`src/rtl/qconv_loop_sequencer.sv`:
```
// Loop-control FSM for the quantised convolution engine: walks oc/ic/kh/kw with
// run-time bounds, issues handshaked compute steps, drains the pipeline and stores per oc block.
module qconv_loop_sequencer #(
  parameter int OcHighBitWidth = 4,
  parameter int IcHighBitWidth = 4,
  parameter int KBitWidth      = 2,
  parameter int PipeDepth      = 3
) (
  input  logic                      clk,
  input  logic                      rst,
  input  logic                      start,
  input  logic                      abort,
  input  logic [OcHighBitWidth-1:0] oc_high_num,
  input  logic [IcHighBitWidth-1:0] ic_high_num,
  input  logic [KBitWidth-1:0]      kh_num,
  input  logic [KBitWidth-1:0]      kw_num,
  output logic                      step_valid,
  input  logic                      step_ready,
  output logic [OcHighBitWidth-1:0] oc_idx,
  output logic [IcHighBitWidth-1:0] ic_idx,
  output logic [KBitWidth-1:0]      kh_idx,
  output logic [KBitWidth-1:0]      kw_idx,
  output logic                      acc_clear,
  output logic                      acc_last,
  output logic                      store_valid,
  input  logic                      store_ready,
  output logic                      busy,
  output logic                      finish
);

  localparam int DrainW = $clog2(PipeDepth + 1);

  localparam logic [2:0] S_IDLE    = 3'd0;
  localparam logic [2:0] S_COMPUTE = 3'd1;
  localparam logic [2:0] S_DRAIN   = 3'd2;
  localparam logic [2:0] S_STORE   = 3'd3;
  localparam logic [2:0] S_DONE    = 3'd4;

  logic [2:0]                state_q, state_d;
  logic [OcHighBitWidth-1:0] oc_q, oc_d, oc_num_q, oc_num_d;
  logic [IcHighBitWidth-1:0] ic_q, ic_d, ic_num_q, ic_num_d;
  logic [KBitWidth-1:0]      kh_q, kh_d, kh_num_q, kh_num_d;
  logic [KBitWidth-1:0]      kw_q, kw_d, kw_num_q, kw_num_d;
  logic [DrainW-1:0]         drain_q, drain_d;

  logic oc_last, ic_last, kh_last, kw_last, any_zero;

  // Counts are guaranteed non-zero whenever these comparisons are consulted.
  assign oc_last  = (oc_q == oc_num_q - OcHighBitWidth'(1));
  assign ic_last  = (ic_q == ic_num_q - IcHighBitWidth'(1));
  assign kh_last  = (kh_q == kh_num_q - KBitWidth'(1));
  assign kw_last  = (kw_q == kw_num_q - KBitWidth'(1));
  assign any_zero = (oc_high_num == '0) || (ic_high_num == '0) ||
                    (kh_num == '0) || (kw_num == '0);

  always_comb begin
    state_d  = state_q;
    oc_d     = oc_q;
    ic_d     = ic_q;
    kh_d     = kh_q;
    kw_d     = kw_q;
    oc_num_d = oc_num_q;
    ic_num_d = ic_num_q;
    kh_num_d = kh_num_q;
    kw_num_d = kw_num_q;
    drain_d  = drain_q;

    case (state_q)
      S_IDLE: begin
        if (start && !abort) begin
          oc_num_d = oc_high_num;
          ic_num_d = ic_high_num;
          kh_num_d = kh_num;
          kw_num_d = kw_num;
          oc_d     = '0;
          ic_d     = '0;
          kh_d     = '0;
          kw_d     = '0;
          state_d  = any_zero ? S_DONE : S_COMPUTE;
        end
      end
      S_COMPUTE: begin
        if (step_ready) begin
          if (ic_last && kh_last && kw_last) begin
            state_d = S_DRAIN;
            drain_d = DrainW'(PipeDepth);
          end else if (!kw_last) begin
            kw_d = kw_q + KBitWidth'(1);
          end else begin
            kw_d = '0;
            if (!kh_last) begin
              kh_d = kh_q + KBitWidth'(1);
            end else begin
              kh_d = '0;
              ic_d = ic_q + IcHighBitWidth'(1);
            end
          end
        end
      end
      S_DRAIN: begin
        drain_d = drain_q - DrainW'(1);
        if (drain_q == DrainW'(1)) begin
          state_d = S_STORE;
        end
      end
      S_STORE: begin
        if (store_ready) begin
          if (oc_last) begin
            state_d = S_DONE;
          end else begin
            oc_d    = oc_q + OcHighBitWidth'(1);
            ic_d    = '0;
            kh_d    = '0;
            kw_d    = '0;
            state_d = S_COMPUTE;
          end
        end
      end
      S_DONE: begin
        oc_d    = '0;
        ic_d    = '0;
        kh_d    = '0;
        kw_d    = '0;
        state_d = S_IDLE;
      end
      default: state_d = S_IDLE;
    endcase

    // Abort overrides any handshake taken in the same cycle.
    if (abort && (state_q != S_IDLE)) begin
      state_d = S_IDLE;
      oc_d    = '0;
      ic_d    = '0;
      kh_d    = '0;
      kw_d    = '0;
      drain_d = '0;
    end
  end

  always_ff @(posedge clk or posedge rst) begin
    if (rst) begin
      state_q  <= S_IDLE;
      oc_q     <= '0;
      ic_q     <= '0;
      kh_q     <= '0;
      kw_q     <= '0;
      oc_num_q <= '0;
      ic_num_q <= '0;
      kh_num_q <= '0;
      kw_num_q <= '0;
      drain_q  <= '0;
    end else begin
      state_q  <= state_d;
      oc_q     <= oc_d;
      ic_q     <= ic_d;
      kh_q     <= kh_d;
      kw_q     <= kw_d;
      oc_num_q <= oc_num_d;
      ic_num_q <= ic_num_d;
      kh_num_q <= kh_num_d;
      kw_num_q <= kw_num_d;
      drain_q  <= drain_d;
    end
  end

  assign step_valid  = (state_q == S_COMPUTE);
  assign store_valid = (state_q == S_STORE);
  assign finish      = (state_q == S_DONE);
  assign busy        = (state_q != S_IDLE);
  assign oc_idx      = oc_q;
  assign ic_idx      = ic_q;
  assign kh_idx      = kh_q;
  assign kw_idx      = kw_q;
  assign acc_clear   = step_valid && (ic_q == '0) && (kh_q == '0) && (kw_q == '0);
  assign acc_last    = step_valid && ic_last && kh_last && kw_last;

endmodule

```
`config.mk`:
```
export PLATFORM = asap7
export DESIGN_NAME = qconv_loop_sequencer
export DESIGN_NICKNAME = d
export VERILOG_FILES = /design/src/rtl/qconv_loop_sequencer.sv
export SDC_FILE = /design/constraint.sdc
export NUM_CORES = 1
export LEC_CHECK = 0
export BUFFER_PORTS_ARGS = -buffer_cell BUFx2_ASAP7_75t_R
export CORE_MARGIN = 1
export CORE_UTILIZATION = 35
export CORNER = WC
export DETAILED_ROUTE_END_ITERATION = 8
export PLACE_DENSITY = 0.54
export SLEW_MARGIN = 30
export SYNTH_ARGS = -nofsm -noshare
export SYNTH_HDL_FRONTEND = slang
export SYNTH_SLANG_ARGS = --single-unit
```
`constraint.sdc`:
```
# times in ps, capacitances in fF
create_clock -name clk -period 590 [get_ports clk]
set_clock_uncertainty 5 [all_clocks]
set_input_delay 59 -clock clk [delete_from_list [all_inputs] [get_ports clk]]
set_output_delay 59 -clock clk [all_outputs]
set_load 1 [all_outputs]
```
`asap7_excerpts/config.mk`:
```
# From asap7/config.mk (excerpt)
# A value set with ?= is a default, which the design's own settings replace.
export DONT_USE_CELLS          = *x1p*_ASAP7* *xp*_ASAP7*
export DONT_USE_CELLS          += SDF* ICG*
export PLACE_DENSITY ?= 0.60
export MIN_ROUTING_LAYER       ?= M2
export MIN_CLK_ROUTING_LAYER   ?= M4
export MAX_ROUTING_LAYER       ?= M7
```
`asap7_excerpts/tech.lef`:
```
# From asap7/lef/asap7_tech_1x_201209.lef (excerpt)
LAYER M1
  TYPE ROUTING ;
  DIRECTION VERTICAL ;
  PITCH 0.036 ;
  WIDTH 0.018 ;
END M1
LAYER M2
  TYPE ROUTING ;
  DIRECTION HORIZONTAL ;
  WIDTH 0.018 ;
  PITCH 0.045 0.036 ;
END M2
LAYER M3
  TYPE ROUTING ;
  DIRECTION VERTICAL ;
  PITCH 0.036 ;
  WIDTH 0.018 ;
END M3
LAYER M4
  TYPE ROUTING ;
  DIRECTION HORIZONTAL ;
  PITCH 0.048 ;
  WIDTH 0.024 ;
END M4
LAYER M5
  TYPE ROUTING ;
  DIRECTION VERTICAL ;
  PITCH 0.048 ;
  WIDTH 0.024 ;
END M5
LAYER M6
  TYPE ROUTING ;
  DIRECTION HORIZONTAL ;
  PITCH 0.064 ;
  WIDTH 0.032 ;
END M6
LAYER M7
  TYPE ROUTING ;
  DIRECTION VERTICAL ;
  PITCH 0.064 ;
  WIDTH 0.032 ;
  TYPE ROUTING ;
  DIRECTION VERTICAL ;
END M7
# From asap7/lef/asap7sc7p5t_28_R_1x_220121a.lef (excerpt)
SITE asap7sc7p5t
  CLASS CORE ;
  SIZE 0.054 BY 0.270 ;
END asap7sc7p5t
```
`asap7_excerpts/setRC.tcl`:
```
# From asap7/setRC.tcl (excerpt)
# Resistance in kohm and capacitance in fF, per um of wire. Final timing uses extracted values instead.
set_layer_rc -layer M2 -resistance 4.62311E-02 -capacitance 1.84542E-01
set_layer_rc -layer M3 -resistance 3.63251E-02 -capacitance 1.53955E-01
set_layer_rc -layer M4 -resistance 2.03083E-02 -capacitance 1.89434E-01
set_layer_rc -layer M5 -resistance 1.93005E-02 -capacitance 1.71593E-01
set_layer_rc -layer M6 -resistance 1.18619E-02 -capacitance 1.76146E-01
set_layer_rc -layer M7 -resistance 1.25311E-02 -capacitance 1.47030E-01
set_wire_rc -signal -resistance 3.23151E-02 -capacitance 1.73323E-01
set_wire_rc -clock -resistance 5.13971E-02 -capacitance 1.44549E-01
```
`asap7_excerpts/cells.lib`:
```
/* Parts of the Liberty data used for synthesis and timing (excerpt, values as in the source). It
   holds, for a selection of cell families, the type with the most instances after synthesis of run
   1. Some cells of the worst setup path after synthesis of run 1 are included. Some of that path's
   arcs have their delay table, in full. Of an arc's conditions, only those that set its delay on
   the path are kept. Further tables are examples, with their first few index points only. All files
   have the units and conditions of the first. Other cells, attributes and tables are omitted. */
/* asap7/lib/NLDM/asap7sc7p5t_AO_RVT_SS_nldm_211120.lib.gz */
library (asap7sc7p5t_AO_RVT_SS_nldm_211120) {
  delay_model : table_lookup;
  capacitive_load_unit (1,ff);
  leakage_power_unit : "1pW";
  time_unit : "1ps";
  voltage_unit : "1V";
  input_threshold_pct_fall : 50;
  input_threshold_pct_rise : 50;
  nom_temperature : 100;
  nom_voltage : 0.63;
  output_threshold_pct_fall : 50;
  output_threshold_pct_rise : 50;
  slew_lower_threshold_pct_fall : 10;
  slew_lower_threshold_pct_rise : 10;
  slew_upper_threshold_pct_fall : 90;
  slew_upper_threshold_pct_rise : 90;
  operating_conditions (PVT_0P63V_100C) {
    process : 1;
    temperature : 100;
    voltage : 0.63;
  }
  lu_table_template (delay_template_7x7_x1) {
    variable_1 : input_net_transition;
    variable_2 : total_output_net_capacitance;
  }
  cell (AO21x2_ASAP7_75t_R) {
    area : 0.10206;
    pin (Y) {
      direction : output;
      function : "(A1 * A2) + (B)";
      timing () {
        related_pin : "B";
        timing_sense : positive_unate;
        timing_type : combinational;
        when : "(!A1 * A2)";
        cell_rise (delay_template_7x7_x1) {
          index_1 ("5, 10, 20, 40, 80, 160, 320");
          index_2 ("1.44, 2.88, 5.76, 11.52, 23.04, 46.08, 92.16");
          values ( \
            "22.1918, 27.3728, 36.9322, 55.5655, 92.5565, 166.349, 313.865", \
            "24.0494, 29.1886, 38.7344, 57.4128, 94.4022, 168.219, 315.714", \
            "27.6767, 32.8423, 42.4477, 61.111, 98.126, 171.934, 319.459", \
            "34.3185, 39.5038, 49.1006, 67.7856, 104.816, 178.659, 326.168", \
            "43.6878, 49.0631, 58.7324, 77.4608, 114.496, 188.282, 335.818", \
            "56.7503, 62.4705, 72.2913, 90.956, 128.126, 201.948, 349.334", \
            "74.1093, 80.5104, 90.7741, 109.527, 146.493, 220.4, 368.491" \
          );
        }
      }
    }
    pin (A1) {
      direction : input;
      capacitance : 0.514953;
    }
    pin (A2) {
      direction : input;
      capacitance : 0.529686;
    }
    pin (B) {
      direction : input;
      capacitance : 0.530288;
    }
  }
}
/* asap7/lib/NLDM/asap7sc7p5t_INVBUF_RVT_SS_nldm_220122.lib.gz */
library (asap7sc7p5t_INVBUF_RVT_SS_nldm_211120) {
  cell (INVx1_ASAP7_75t_R) {
    area : 0.04374;
    leakage_power () {
      value : 707.158;
    }
    pin (Y) {
      direction : output;
      function : "!A";
    }
    pin (A) {
      direction : input;
      capacitance : 0.578766;
    }
  }
}
/* asap7/lib/NLDM/asap7sc7p5t_OA_RVT_SS_nldm_211120.lib.gz */
library (asap7sc7p5t_OA_RVT_SS_nldm_211120) {
  lu_table_template (delay_template_7x7_x1) {
    variable_1 : input_net_transition;
    variable_2 : total_output_net_capacitance;
  }
  cell (OA211x2_ASAP7_75t_R) {
    area : 0.11664;
    pin (Y) {
      direction : output;
      function : "(A1 * B * C) + (A2 * B * C)";
      timing () {
        related_pin : "A2";
        timing_sense : positive_unate;
        timing_type : combinational;
        cell_rise (delay_template_7x7_x1) {
          index_1 ("5, 10, 20, 40, 80, 160, 320");
          index_2 ("1.44, 2.88, 5.76, 11.52, 23.04, 46.08, 92.16");
          values ( \
            "37.2844, 43.7591, 54.6589, 74.1348, 111.435, 185.298, 332.682", \
            "38.6386, 45.1171, 56.013, 75.4973, 112.799, 186.667, 334.032", \
            "41.541, 48.0157, 58.9054, 78.4, 115.705, 189.584, 336.954", \
            "47.8231, 54.2805, 65.1626, 84.6515, 121.968, 195.848, 343.224", \
            "58.3375, 64.9339, 75.8598, 95.3524, 132.721, 206.547, 353.871", \
            "72.3161, 79.0523, 90.2397, 109.89, 147.56, 221.516, 368.843", \
            "91.0032, 98.3797, 109.835, 129.669, 167.146, 241.379, 388.786" \
          );
        }
      }
    }
    pin (A1) {
      direction : input;
      capacitance : 0.452518;
    }
    pin (A2) {
      direction : input;
      capacitance : 0.481403;
    }
    pin (B) {
      direction : input;
      capacitance : 0.364942;
    }
    pin (C) {
      direction : input;
      capacitance : 0.375156;
    }
  }
}
/* asap7/lib/NLDM/asap7sc7p5t_SEQ_RVT_SS_nldm_220123.lib */
library (asap7sc7p5t_SEQ_RVT_SS_nldm_220123) {
  power_lut_template (passive_power_template_7x1) {
    variable_1 : input_transition_time;
  }
  cell (DFFASRHQNx1_ASAP7_75t_R) {
    area : 0.37908;
    leakage_power () {
      value : 4004.39;
    }
    pin (QN) {
      direction : output;
      function : "IQN";
    }
    pin (CLK) {
      direction : input;
      capacitance : 0.433982;
      internal_power () {
        when : "(!D * !RESETN * !SETN * !QN)";
        rise_power (passive_power_template_7x1) {
          index_1 ("5, 10, 20");
          values ( \
            "0.212268, 0.210696, 0.208206" \
          );
        }
      }
    }
    pin (D) {
      direction : input;
      capacitance : 0.527811;
    }
    pin (RESETN) {
      direction : input;
      capacitance : 0.704025;
    }
    pin (SETN) {
      direction : input;
      capacitance : 1.02641;
    }
    ff (IQN,IQNN) {
      clear : "!SETN";
      clocked_on : "CLK";
      next_state : "!D";
      preset : "!RESETN";
    }
  }
}
/* asap7/lib/NLDM/asap7sc7p5t_SIMPLE_RVT_SS_nldm_211120.lib.gz */
library (asap7sc7p5t_SIMPLE_RVT_SS_nldm_211120) {
  power_lut_template (power_template_7x7_x1) {
    variable_1 : input_transition_time;
    variable_2 : total_output_net_capacitance;
  }
  cell (NAND2x1_ASAP7_75t_R) {
    area : 0.08748;
    leakage_power () {
      value : 1019.9;
    }
    pin (Y) {
      direction : output;
      function : "(!A) + (!B)";
      internal_power () {
        related_pin : "B";
        rise_power (power_template_7x7_x1) {
          index_1 ("5, 10");
          index_2 ("0.72, 1.44");
          values ( \
            "0.154834, 0.159677", \
            "0.148475, 0.154539" \
          );
        }
      }
    }
    pin (A) {
      direction : input;
      capacitance : 0.924899;
    }
    pin (B) {
      direction : input;
      capacitance : 0.924444;
    }
  }
}
```
== After elaboration in Yosys (flattened, before gate mapping) ==
Cells that the tools add are included.

* Bits of input ports: 18
* Logic and storage cells: 110
* Register bits: 29

* Reduce and logical (&&, ||, !) cells: 33
* Mux-type cells: 40
* Add/subtract/negate cells: 9
* Eq/ne operators: 18

{| class="wikitable"
|+ Operators with widths
! operator !! number
|-
| 2-to-1 mux 4 bit || 11
|-
| 2-to-1 mux 2 bit || 15
|-
| 2-to-1 mux 3 bit || 8
|-
| case mux 2 bit (4 select lines) || 2
|-
| case mux 4 bit (4 select lines) || 1
|-
| inequality test 3 x 1 -> 1 bit (second input constant) || 5
|-
| logical NOT 4 bit || 3
|-
| case mux 3 bit (4 select lines) || 1
|-
| case mux 4 bit (3 select lines) || 1
|-
| logical AND 1 bit || 10
|-
| adder 4 x 1 -> 4 bit (second input constant) || 2
|-
| == test 4 bit || 2
|-
| logical NOT 2 bit || 4
|-
| AND reduction 8 bit || 1
|-
| subtractor 4 x 1 -> 4 bit (second input constant) || 2
|-
| AND reduction 7 bit || 1
|-
| == test 3 x 2 -> 1 bit (second input constant) || 2
|-
| inequality test 3 x 2 -> 1 bit (second input constant) || 2
|-
| inequality test 3 bit (second input constant) || 2
|-
| AND reduction 6 bit || 1
|-
| nonzero test 3 bit || 2
|-
| subtractor 2 x 1 -> 2 bit (second input constant) || 3
|-
| AND reduction 5 bit || 1
|-
| nonzero test 5 bit || 1
|-
| other kinds (13) || 17
|}

== Depth between registers and ports, before layout ==
Gate-level depths: netlist of run 1.

* Depth in word-level cells: 8
* Gate-level depth with buffers: 9

== Worst setup path before layout of run 1 ==
Ideal clock, no wire load.

* Path type: register to register
* Start point: register kw_q[1] (netlist: kw_idx[1])
* End point: register ic_q[2] (netlist: ic_idx[2])
* Path buffers: 1
* Setup time: 34.0 ps
* Data required time: 551.0 ps
* Period minus slack after synthesis: 484.6 ps
* Slack: 105.4 ps
* Stages on the path, launching flop included: 9
* Data arrival time: 445.6 ps
* Cells stage by stage: DFFASRHQNx1 XOR2x2 OR3x1 AO22x2 AO211x2 OA211x2 BUFx6f AND5x1 AO21x2

* Word-level cells in the longest chain between the ends: 4

{| class="wikitable"
|+ Ends and longest elaborated chain
! item !! line !! source
|-
| from (decl) || 43 || <nowiki>logic [KBitWidth-1:0] kw_q, kw_d, kw_num_q, kw_num_d;</nowiki>
|-
| from (signal assigned) || 157 || <nowiki>kw_q <= kw_d;</nowiki>
|-
| == test 2 bit * || 52 || <nowiki>assign kw_last = (kw_q == kw_num_q - KBitWidth'(1));</nowiki>
|-
| logical AND 1 bit || 84 || <nowiki>if (ic_last && kh_last && kw_last) begin</nowiki>
|-
| inequality test 3 x 2 -> 1 bit (no line) || - ||
|-
| AND reduction 8 bit (no line) * || - ||
|-
| to (signal assigned) || 155 || <nowiki>ic_q <= ic_d;</nowiki>
|-
| to (decl) || 41 || <nowiki>logic [IcHighBitWidth-1:0] ic_q, ic_d, ic_num_q, ic_num_d;</nowiki>
|}

Mark *: on every way between the ends. The rest lies on a longest branch, timed or not.
A chain may end at the register's enable or synchronous reset.

== Worst setup path after layout of run 1 ==
* Start point: register state_q[0]
* End point: output port acc_clear

* Word-level cells in the longest chain between the ends: 4

{| class="wikitable"
|+ Ends and longest elaborated chain
! item !! line !! source
|-
| from (decl) || 39 || <nowiki>logic [2:0] state_q, state_d;</nowiki>
|-
| from (signal assigned) || 153 || <nowiki>state_q <= state_d;</nowiki>
|-
| == test 3 x 1 -> 1 bit || 166 || <nowiki>assign step_valid = (state_q == S_COMPUTE);</nowiki>
|-
| logical AND 1 bit (3 in series) || 174 || <nowiki>assign acc_clear = step_valid && (ic_q == '0) && (kh_q == '0) && (kw_q == '0);</nowiki>
|-
| to (decl) || 23 || <nowiki>output logic acc_clear,</nowiki>
|}

No other way between the ends.

== Cells and area after synthesis of run 1, for the excerpt's cell types ==
{| class="wikitable"
|+ Instances and area
! cell type !! number !! total area (um^2)
|-
| NAND2x1 || 32 || 2.799
|-
| DFFASRHQNx1 || 29 || 10.993
|-
| INVx1 || 25 || 1.094
|-
| OA211x2 || 4 || 0.467
|-
| AO21x2 || 1 || 0.102
|-
| other types (29) || 143 || 14.974
|-
| all cells || 234 || 30.428
|}

== Slew, load and delay along the worst setup path after synthesis of run 1 ==
Ideal clock, no wire load.

* Path type: register to register
* Clock arrival at the launching flip-flop: 0.0 ps

{| class="wikitable"
|+ Arc by arc
! cell type !! timing arc !! edges !! slew at the input (ps) !! output load (fF) !! arc delay (ps)
|-
| DFFASRHQNx1 || CLK -> QN || rise -> fall || 0.0 || 3.52 || 106.6
|-
| XOR2x2 || B -> Y || fall -> rise || 66.1 || 1.62 || 67.1
|-
| OR3x1 || C -> Y || rise -> rise || 22.4 || 2.43 || 38.1
|-
| AO22x2 || A1 -> Y || rise -> rise || 39.9 || 1.71 || 42.0
|-
| AO211x2 || C -> Y || rise -> rise || 22.3 || 1.02 || 34.7
|-
| OA211x2 || A2 -> Y || rise -> rise || 18.2 || 1.12 || 39.6
|-
| BUFx6f || A -> Y || rise -> rise || 20.8 || 6.84 || 31.3
|-
| AND5x1 || D -> Y || rise -> rise || 22.5 || 0.53 || 60.5
|-
| AO21x2 || B -> Y || rise -> rise || 23.5 || 0.53 || 25.6
|}

* Data arrival time: 445.6 ps
* Data required time: 551.0 ps
* Slack: 105.4 ps

==> summary.log, run 1 <==
INFO  hold_path      min_to=oc_num_q[0]$_DFFE_PP0P_
INFO  layout         most-common-layout-cells=53 x BUFx2_ASAP7_75t_R, 32 x NAND2x1_ASAP7_75t_R, 29 x DFFASRHQNx1_ASAP7_75t_R, 29 x TIEHIx1_ASAP7_75t_R, 24 x INVx1_ASAP7_75t_R
INFO  grt            grt_usage=6.28%
INFO  synth          synthArstFlopShare=100%
INFO  run_status     outcome=finished clean
INFO  clock_network  cts.root.buffer_cell=BUFx2_ASAP7_75t_R
INFO  sta            rsz0062_at_grt=false
INFO  critical_path  arrival=496ps
INFO  sta            post-route-period-util=94.9%
INFO  power_and_ir_drop p_leak=0.366uW
INFO  layout         layout.area.seq=11.0um^2
INFO  synth          post_synth_inst_count=234
INFO  floorplan      ios=36
INFO  synth          synth_fa_ha_area_share=0%
INFO  hold_path      critical_hold_path_startpoint=oc_high_num[0]
INFO  critical_path  setup.worst_path.end_class=output port
INFO  sta            clock.fmax=1.79GHz
INFO  power_and_ir_drop pwr_density_cell=7170nW/um^2
INFO  synth          yosys.area.top_type=DFFASRHQNx1_ASAP7_75t_R
INFO  critical_path  timing.setup.critical_path_class=flop to output port
INFO  synth          yosys_register_bits=29
INFO  layout         area_of_the_multi_input_gates=17.1um^2
INFO  synth          synth_compound_area_share=21.5%
INFO  power_and_ir_drop design_power_total=265uW
INFO  layout         instances_no_fill=375
INFO  place          dpl.hpwl=478um
INFO  hold_path      hp-class=primary input to flop
INFO  clock_network  clock_pin_slew_on_the_worst_setup_and_hold_paths=45ps
INFO  critical_path  reg2reg_setup_slack=70ps
INFO  critical_path  critPathLaunchType=flop
INFO  floorplan      area_of_the_die=128um^2
INFO  power_and_ir_drop power.ir.vdd_worst=1.84mV
INFO  grt            maximum_number_of_pins_on_one_net_before_global_route_repair=30
INFO  sta            slew_violations=0
INFO  route          m3WireLength=309um
INFO  route          detail_route.wirelength=628um
INFO  synth          synth_comb_area_leader=simple AND/OR/NAND/NOR gates
INFO  route          antenna_left=0
INFO  floorplan      floorplan.die.height=11.3um
INFO  power_and_ir_drop combPwrFrac=58.2%
INFO  critical_path  critPathRequiredTime=526ps
INFO  synth          mean_area_per_synthesized_cell=0.130um^2
INFO  route          post_detailed_route_wirelength_per_cell=1.67um
INFO  synth          synthDistinctLibCells=34
INFO  critical_path  worst-r2r-cell-count=7
INFO  clock_network  tritoncts=built
INFO  clock_network  cts_htree_levels=2
INFO  floorplan      area_inside_the_core_boundary=85.3um^2
INFO  power_and_ir_drop total_switching_power=111uW
INFO  sta            max_slew_margin=56.1%
INFO  run            max_cap_violations=0
INFO  route          detail_route.vias_per_cell=6.17
INFO  floorplan      overall_die_width=11.3um
INFO  critical_path  worstReg2RegStart=state_q[0]$_DFFE_PP0P_
INFO  layout         diodes=0
INFO  synth          yosysSeqAreaShare=36.1%
INFO  layout         fill_cells=486
INFO  floorplan      rows=34
INFO  clock_network  cts_max_path_bufs=2
INFO  hold_path      number_of_stages_on_the_worst_hold_path=2
INFO  grt            grt_pass1_vias=2165
INFO  clock_network  clk_latency=77ps
INFO  synth          synth.top_cells.by_area=DFFASRHQNx1_ASAP7_75t_R 36%, NAND2x1_ASAP7_75t_R 9.2%, OA21x2_ASAP7_75t_R 6.4%
INFO  power_and_ir_drop intPower=154uW
INFO  critical_path  rr_endpoint=ic_idx[2]$_DFFE_PP0P_
INFO  clock_network  cts-buffers-inserted=5
INFO  floorplan      floorplan.initialDensity=35.7%
INFO  sta            timing.hold.ws=7.18ps
INFO  synth          ys.flop_type=DFFASRHQNx1_ASAP7_75t_R
INFO  sta            hold_vio_cnt_final=0
INFO  layout         mostFrequentLayoutCell=BUFx2_ASAP7_75t_R
INFO  power_and_ir_drop netSwitchingFraction=42.0%
INFO  sta            timing_worst_slew_pin_value=140ps
INFO  synth          synth-xor-area-share=6.42%
INFO  clock_network  cts_num_sinks=29
INFO  sta            setup_tns=0ps
INFO  route          drcViolationCount=0
INFO  route          vias=2315
INFO  clock_network  cts_post_setup_buffers_inserted=0
INFO  synth          syn_area=30.4um^2
INFO  grt            global_route.overflow_total=0
INFO  clock_network  cts_hold_buffers=0
INFO  sta            report.final.setup_viol=0
INFO  place          io_buffer_count=35
INFO  power_and_ir_drop part_of_the_power_in_the_clock_network=11.1%
INFO  layout         drive_gt1_share=35.5%
INFO  place          place.detailed.instances=357
INFO  critical_path  worst_path_maximum_fanout=11
INFO  route          firstDrtPassIters=4
INFO  route          m2_length=251um
INFO  power_and_ir_drop power.share.sequential=30.8%
INFO  synth          synth_warnings=1
INFO  synth          synth_simple_gate_area_share=28.2%
INFO  layout         layout-area-overhead-vs-synth=21.7%
INFO  route          drt_iter0_drc=49
INFO  synth          synth_largest_type_area_fraction=36.1%
INFO  sta            final.min_clock_period=560ps
INFO  route          route.top_layer_used=M5
INFO  place          gpl.final_weighted_congestion=0.532
INFO  layout         final_nets=324
INFO  clock_network  cts.repair.resized=0
INFO  route          m4WireLength=41um
INFO  grt            grt_pass1_wl=1010um
## state kept, by name (all words and copies together), names as in the netlist
name and cells:
kh_idx 2, kw_idx 2, ic_num_q 4, kh_num_q 2, drain_q 2, state_q 3, kw_num_q 2, ic_idx 4
oc_num_q 4, oc_idx 4
## cells by family (layout without fill, tap and decap cells)
| kind of cell | count (synthesis) | after routing |
|---|---|---|
| compound gates | 61 | 61 |
| xor+xnor | 12 | 12 |
| buf+inv | 39 | 84 |
| flops | 29 | 29 |
| other cells | 1 | 29 |
| simple gates | 92 | 92 |
## critical path, cell delays in order (launching register included)
cell,delay [ps]
DFFASRHQNx1_ASAP7_75t_R,151
INVx1_ASAP7_75t_R,51
AND3x1_ASAP7_75t_R,59
AND5x1_ASAP7_75t_R,66
AND5x1_ASAP7_75t_R,62
BUFx2_ASAP7_75t_R,30
## layer usage
layer | vias to the layer above | GRT usage [%]
M7 | - | 0
M6 | 0 | 0
M5 | 0 | 1.90
M4 | 28 | 2.22
M3 | 96 | 12.2
M2 | 1276 | 14.4
M1 | 915 | -
## worst max-delay path by stage
stage	startpoint	end	depth (start not counted)
final	state_q[0]$_DFFE_PP0P_	acc_clear	5
after global routing	state_q[0]$_DFFE_PP0P_	acc_clear	5
after CTS	state_q[0]$_DFFE_PP0P_	acc_clear	5
after detailed placement	state_q[0]$_DFFE_PP0P_	ic_idx[2]$_DFFE_PP0P_	7
after global placement	state_q[0]$_DFFE_PP0P_	ic_idx[2]$_DFFE_PP0P_	7
after floorplan	kw_idx[1]$_DFFE_PP0P_	ic_idx[2]$_DFFE_PP0P_	8
## power by group through the flow
| stage | sequential (uW) | combinational (uW) | clock [uW] |
|---|---|---|---|
| floorplan | 76.4 | 143 | 0 |
| global placement | 83.2 | 152 | 0 |
| detailed placement | 83.2 | 153 | 0 |
| CTS | 82.0 | 153 | 30.1 |
| global route | 83.4 | 162 | 31.9 |
| finish | 81.6 | 154 | 29.4 |
## cells in the mapped netlist (2+ instances only)
cell	count
XOR2x2_ASAP7_75t_R	6
XNOR2x2_ASAP7_75t_R	4
AOI22x1_ASAP7_75t_R	2
NAND3x1_ASAP7_75t_R	2
AO21x1_ASAP7_75t_R	21
OA211x2_ASAP7_75t_R	4
AND3x1_ASAP7_75t_R	11
NAND2x1_ASAP7_75t_R	32
AND2x2_ASAP7_75t_R	9
AOI21x1_ASAP7_75t_R	3
OA21x2_ASAP7_75t_R	19
OR3x1_ASAP7_75t_R	11
OR4x1_ASAP7_75t_R	7
AND4x1_ASAP7_75t_R	6
XNOR2x1_ASAP7_75t_R	2
DFFASRHQNx1_ASAP7_75t_R	29
AND5x1_ASAP7_75t_R	4
AO32x1_ASAP7_75t_R	3
BUFx6f_ASAP7_75t_R	3
BUFx2_ASAP7_75t_R	9
OAI21x1_ASAP7_75t_R	3
NOR2x1_ASAP7_75t_R	7
INVx1_ASAP7_75t_R	25
OR2x2_ASAP7_75t_R	2
## cell type report
class / count / area share (%)
Multi-Input combinational cell: 165 / 46.1
Sequential cell: 29 / 29.7
Timing Repair Buffer: 50 / 10.4
Tap cell: 68 / 5.36
Tie cell: 29 / 3.43
Inverter: 26 / 3.15
Clock buffer: 7 / 1.65
Clock inverter: 1 / 0.197
## per-stage QoR
step / instance area [um^2] / setup WS [ps] / utilization [%]
6_report: 37.0 / 30.3 / 43.4
5_1_grt: 37.0 / 7.33 / 43.4
4_1_cts: 36.1 / 26.3 / 42.3
3_5_place_dp: 35.4 / 79.2 / 41.5
3_3_place_gp: 35.4 / 81.5 / 41.5
2_1_floorplan: 31.7 / 105 / -
Note: power is estimated with default switching activity, not from simulation.
==> inputs of run 2 (changes only) <==
==> constraint.sdc (replaced) <==
# times in ps, capacitances in fF
create_clock -name clk -period 717 [get_ports clk]
set_clock_uncertainty 5 [all_clocks]
set_input_delay 71.7 -clock clk [delete_from_list [all_inputs] [get_ports clk]]
set_output_delay 71.7 -clock clk [all_outputs]
set_load 1 [all_outputs]
==> run 2 against run 1 <==
Cell area is 1.9% lower. Setup slack better by 110 ps. Critical path depth unchanged. Via count decreased by 0.43%. First-iteration DRC count fell by 4.1%. Sequential power down 14%. Final cell count down 2.9%. Sequential cell count did not move. Critical path type unchanged. Largest power group unchanged.
==> summary.log, run 2 (same netlist as run 1, synthesis figures left out) <==
INFO  hold_path      hp-class=primary input to flop
INFO  sta            report.final.setup_viol=0 [unchanged]
INFO  floorplan      floorplan.die.height=11.3um [unchanged]
INFO  power_and_ir_drop p_leak=0.357uW [-2.4%]
INFO  critical_path  critPathLaunchType=flop
INFO  critical_path  worst_path_maximum_fanout=11 [unchanged]
INFO  grt            global_route.overflow_total=0 [unchanged]
INFO  power_and_ir_drop pwr_density_cell=6080nW/um^2 [-15%]
INFO  critical_path  worstReg2RegStart=state_q[2]$_DFFE_PP0P_
INFO  sta            max_slew_margin=43.6% [-13 points]
INFO  run_status     outcome=finished clean
INFO  power_and_ir_drop design_power_total=221uW [-17%]
INFO  hold_path      critical_hold_path_startpoint=oc_high_num[0]
INFO  grt            grt_usage=6.10% [-0.18 points]
INFO  sta            timing_worst_slew_pin_value=181ps [+40.1 ps]
INFO  layout         final_nets=313 [-3.4%]
INFO  power_and_ir_drop power.ir.vdd_worst=1.28mV [-31%]
INFO  sta            post-route-period-util=80.2%
INFO  place          dpl.hpwl=471um [-1.4%]
INFO  floorplan      area_of_the_die=128um^2 [unchanged]
INFO  clock_network  clock_pin_slew_on_the_worst_setup_and_hold_paths=45ps [about the same]
INFO  layout         mostFrequentLayoutCell=BUFx2_ASAP7_75t_R
INFO  grt            top_usage_layer=M2
INFO  floorplan      ios=36 [unchanged]
INFO  grt            grt_pass1_wl=1000um [-1.4%]
INFO  critical_path  setup.worst_path.end_class=output port
INFO  grt            grt.m4_usage=2.15% [-0.064 points]
INFO  layout         diodes=0 [unchanged]
INFO  layout         area_of_the_multi_input_gates=17.1um^2 [unchanged]
INFO  floorplan      overall_die_width=11.3um [unchanged]
INFO  route          detail_route.wirelength=615um [-2.1%]
INFO  critical_path  worst_setup_path_startpoint=state_q[0]$_DFFE_PP0P_
INFO  clock_network  tritoncts=built
INFO  sta            final.min_clock_period=575ps
INFO  route          vias=2305 [-0.43%]
INFO  clock_network  cts_max_path_bufs=2 [unchanged]
INFO  clock_network  cts_post_setup_buffers_inserted=0 [unchanged]
INFO  grt            grt_pass1_vias=2220 [+2.5%]
INFO  floorplan      floorplan.initialDensity=35.7% [unchanged]
INFO  grt            maximum_number_of_pins_on_one_net_before_global_route_repair=30 [unchanged]
INFO  place          gpl.final_weighted_congestion=0.541 [+1.6%]
INFO  clock_network  cts-buffers-inserted=5 [unchanged]
INFO  route          drcViolationCount=0 [unchanged]
INFO  layout         most-common-layout-cells=42 x BUFx2_ASAP7_75t_R, 32 x NAND2x1_ASAP7_75t_R, 29 x DFFASRHQNx1_ASAP7_75t_R, 29 x TIEHIx1_ASAP7_75t_R, 24 x INVx1_ASAP7_75t_R
INFO  layout         instances_no_fill=364 [-2.9%]
INFO  floorplan      rows=34 [unchanged]
INFO  route          firstDrtPassIters=3 [-1]
INFO  layout         fill_cells=474 [-2.5%]
INFO  run            max_cap_violations=0 [unchanged]
INFO  layout         layout.area.seq=11.0um^2 [unchanged]
INFO  critical_path  timing.setup.critical_path_class=flop to output port
INFO  grt            gr-usage-m2=13.8% [-0.62 points]
INFO  critical_path  arrival=498ps [+3 ps]
INFO  clock_network  cts_num_sinks=29 [unchanged]
INFO  route          post_detailed_route_wirelength_per_cell=1.69um [+0.89%]
INFO  place          io_buffer_count=35 [unchanged]
INFO  sta            rsz0062_at_grt=false
INFO  place          place.detailed.instances=353 [-1.1%]
INFO  clock_network  cts.root.buffer_cell=BUFx2_ASAP7_75t_R
INFO  route          drt_iter0_drc=47 [-4.1%]
INFO  grt            m3_track_usage_gr=12.0% [-0.27 points]
INFO  clock_network  cts_htree_levels=2 [unchanged]
INFO  clock_network  clk_latency=74ps [-2 ps]
INFO  sta            slew_violations=0 [unchanged]
INFO  route          antenna_left=0 [unchanged]
INFO  sta            hold_vio_cnt_final=0 [unchanged]
INFO  critical_path  critPathRequiredTime=640ps [+114 ps]
INFO  route          detail_route.vias_per_cell=6.33 [+2.6%]
INFO  sta            setup_tns=0ps [unchanged]
INFO  clock_network  cts.repair.resized=0 [unchanged]
INFO  floorplan      area_inside_the_core_boundary=85.3um^2 [unchanged]
INFO  sta            clock.fmax=1.74GHz
INFO  layout         drive_gt1_share=33.1% [-2.4 points]
INFO  layout         layout-area-overhead-vs-synth=19.4%
-- run 2: metrics by stage --
stage                     setup WS (ps)  instance area [um^2]  util [%]  hold slack (ps)
after floorplan                     232                  31.7         -             81.5
after detailed placement            167                  35.1      41.2              104
final                               142                  36.3      42.6             20.5
after global placement              174                  35.1      41.2              104
after CTS                           138                  36.0      42.2             17.1
after global routing                119                  36.3      42.6             12.7
-- run 2: path summary, 6_finish.rpt --
path / endpoint / slack, ps / cells after the start
worst max-delay path: acc_clear / 142 / 5
worst min-delay path: oc_num_q[0]$_DFFE_PP0P_ / 20 / 2
worst max register to register: ic_idx[2]$_DFFE_PP0P_ / 161 / 6
worst min register to register: kw_num_q[1]$_DFFE_PP0P_ / 102 / 2
max in group asynchronous: ic_idx[2]$_DFFE_PP0P_ / 569 / 5
min in group asynchronous: oc_idx[3]$_DFFE_PP0P_ / 22 / 3
-- run 2: routing by layer --
| layer | part of all wire [%] | vias up | routed length [um] |
|---|---|---|---|
| M5 | 4.1 | 0 | 25 |
| M1 | - | 895 | - |
| M7 | 0 | - | 0 |
| M3 | 47 | 99 | 290 |
| M6 | 0 | 0 | 0 |
| M2 | 41 | 1286 | 251 |
| M4 | 7.6 | 25 | 47 |
-- run 2: layout make-up --
| type | instances | area share, % |
|---|---|---|
| Clock buffer | 8 | 2.33 |
| Inverter | 26 | 3.21 |
| Multi-Input combinational cell | 165 | 47.0 |
| Sequential cell | 29 | 30.3 |
| Tap cell | 68 | 5.46 |
| Tie cell | 29 | 3.49 |
| Timing Repair Buffer | 39 | 8.27 |
-- run 2: what timing repair did --
item	4_1_cts	5_1_grt
hold endpoints to repair	0	6
hold buffers	0	1
endpoints found under the setup margin	0	0
-- run 2: power breakdown --
part           total, uW  internal [uW]  switching [uW]  leakage [uW]
Sequential          70.0           50.2            19.7        0.0658
Clock               28.7           15.7            13.0        0.0141
Combinational        122           64.1            57.8         0.277
-- run 2: critical path, cell delays in order, from the launching register on --
cell	delay (ps)
DFFASRHQNx1_ASAP7_75t_R	153
INVx1_ASAP7_75t_R	53
AND3x1_ASAP7_75t_R	58
AND5x1_ASAP7_75t_R	64
AND5x1_ASAP7_75t_R	64
BUFx2_ASAP7_75t_R	32
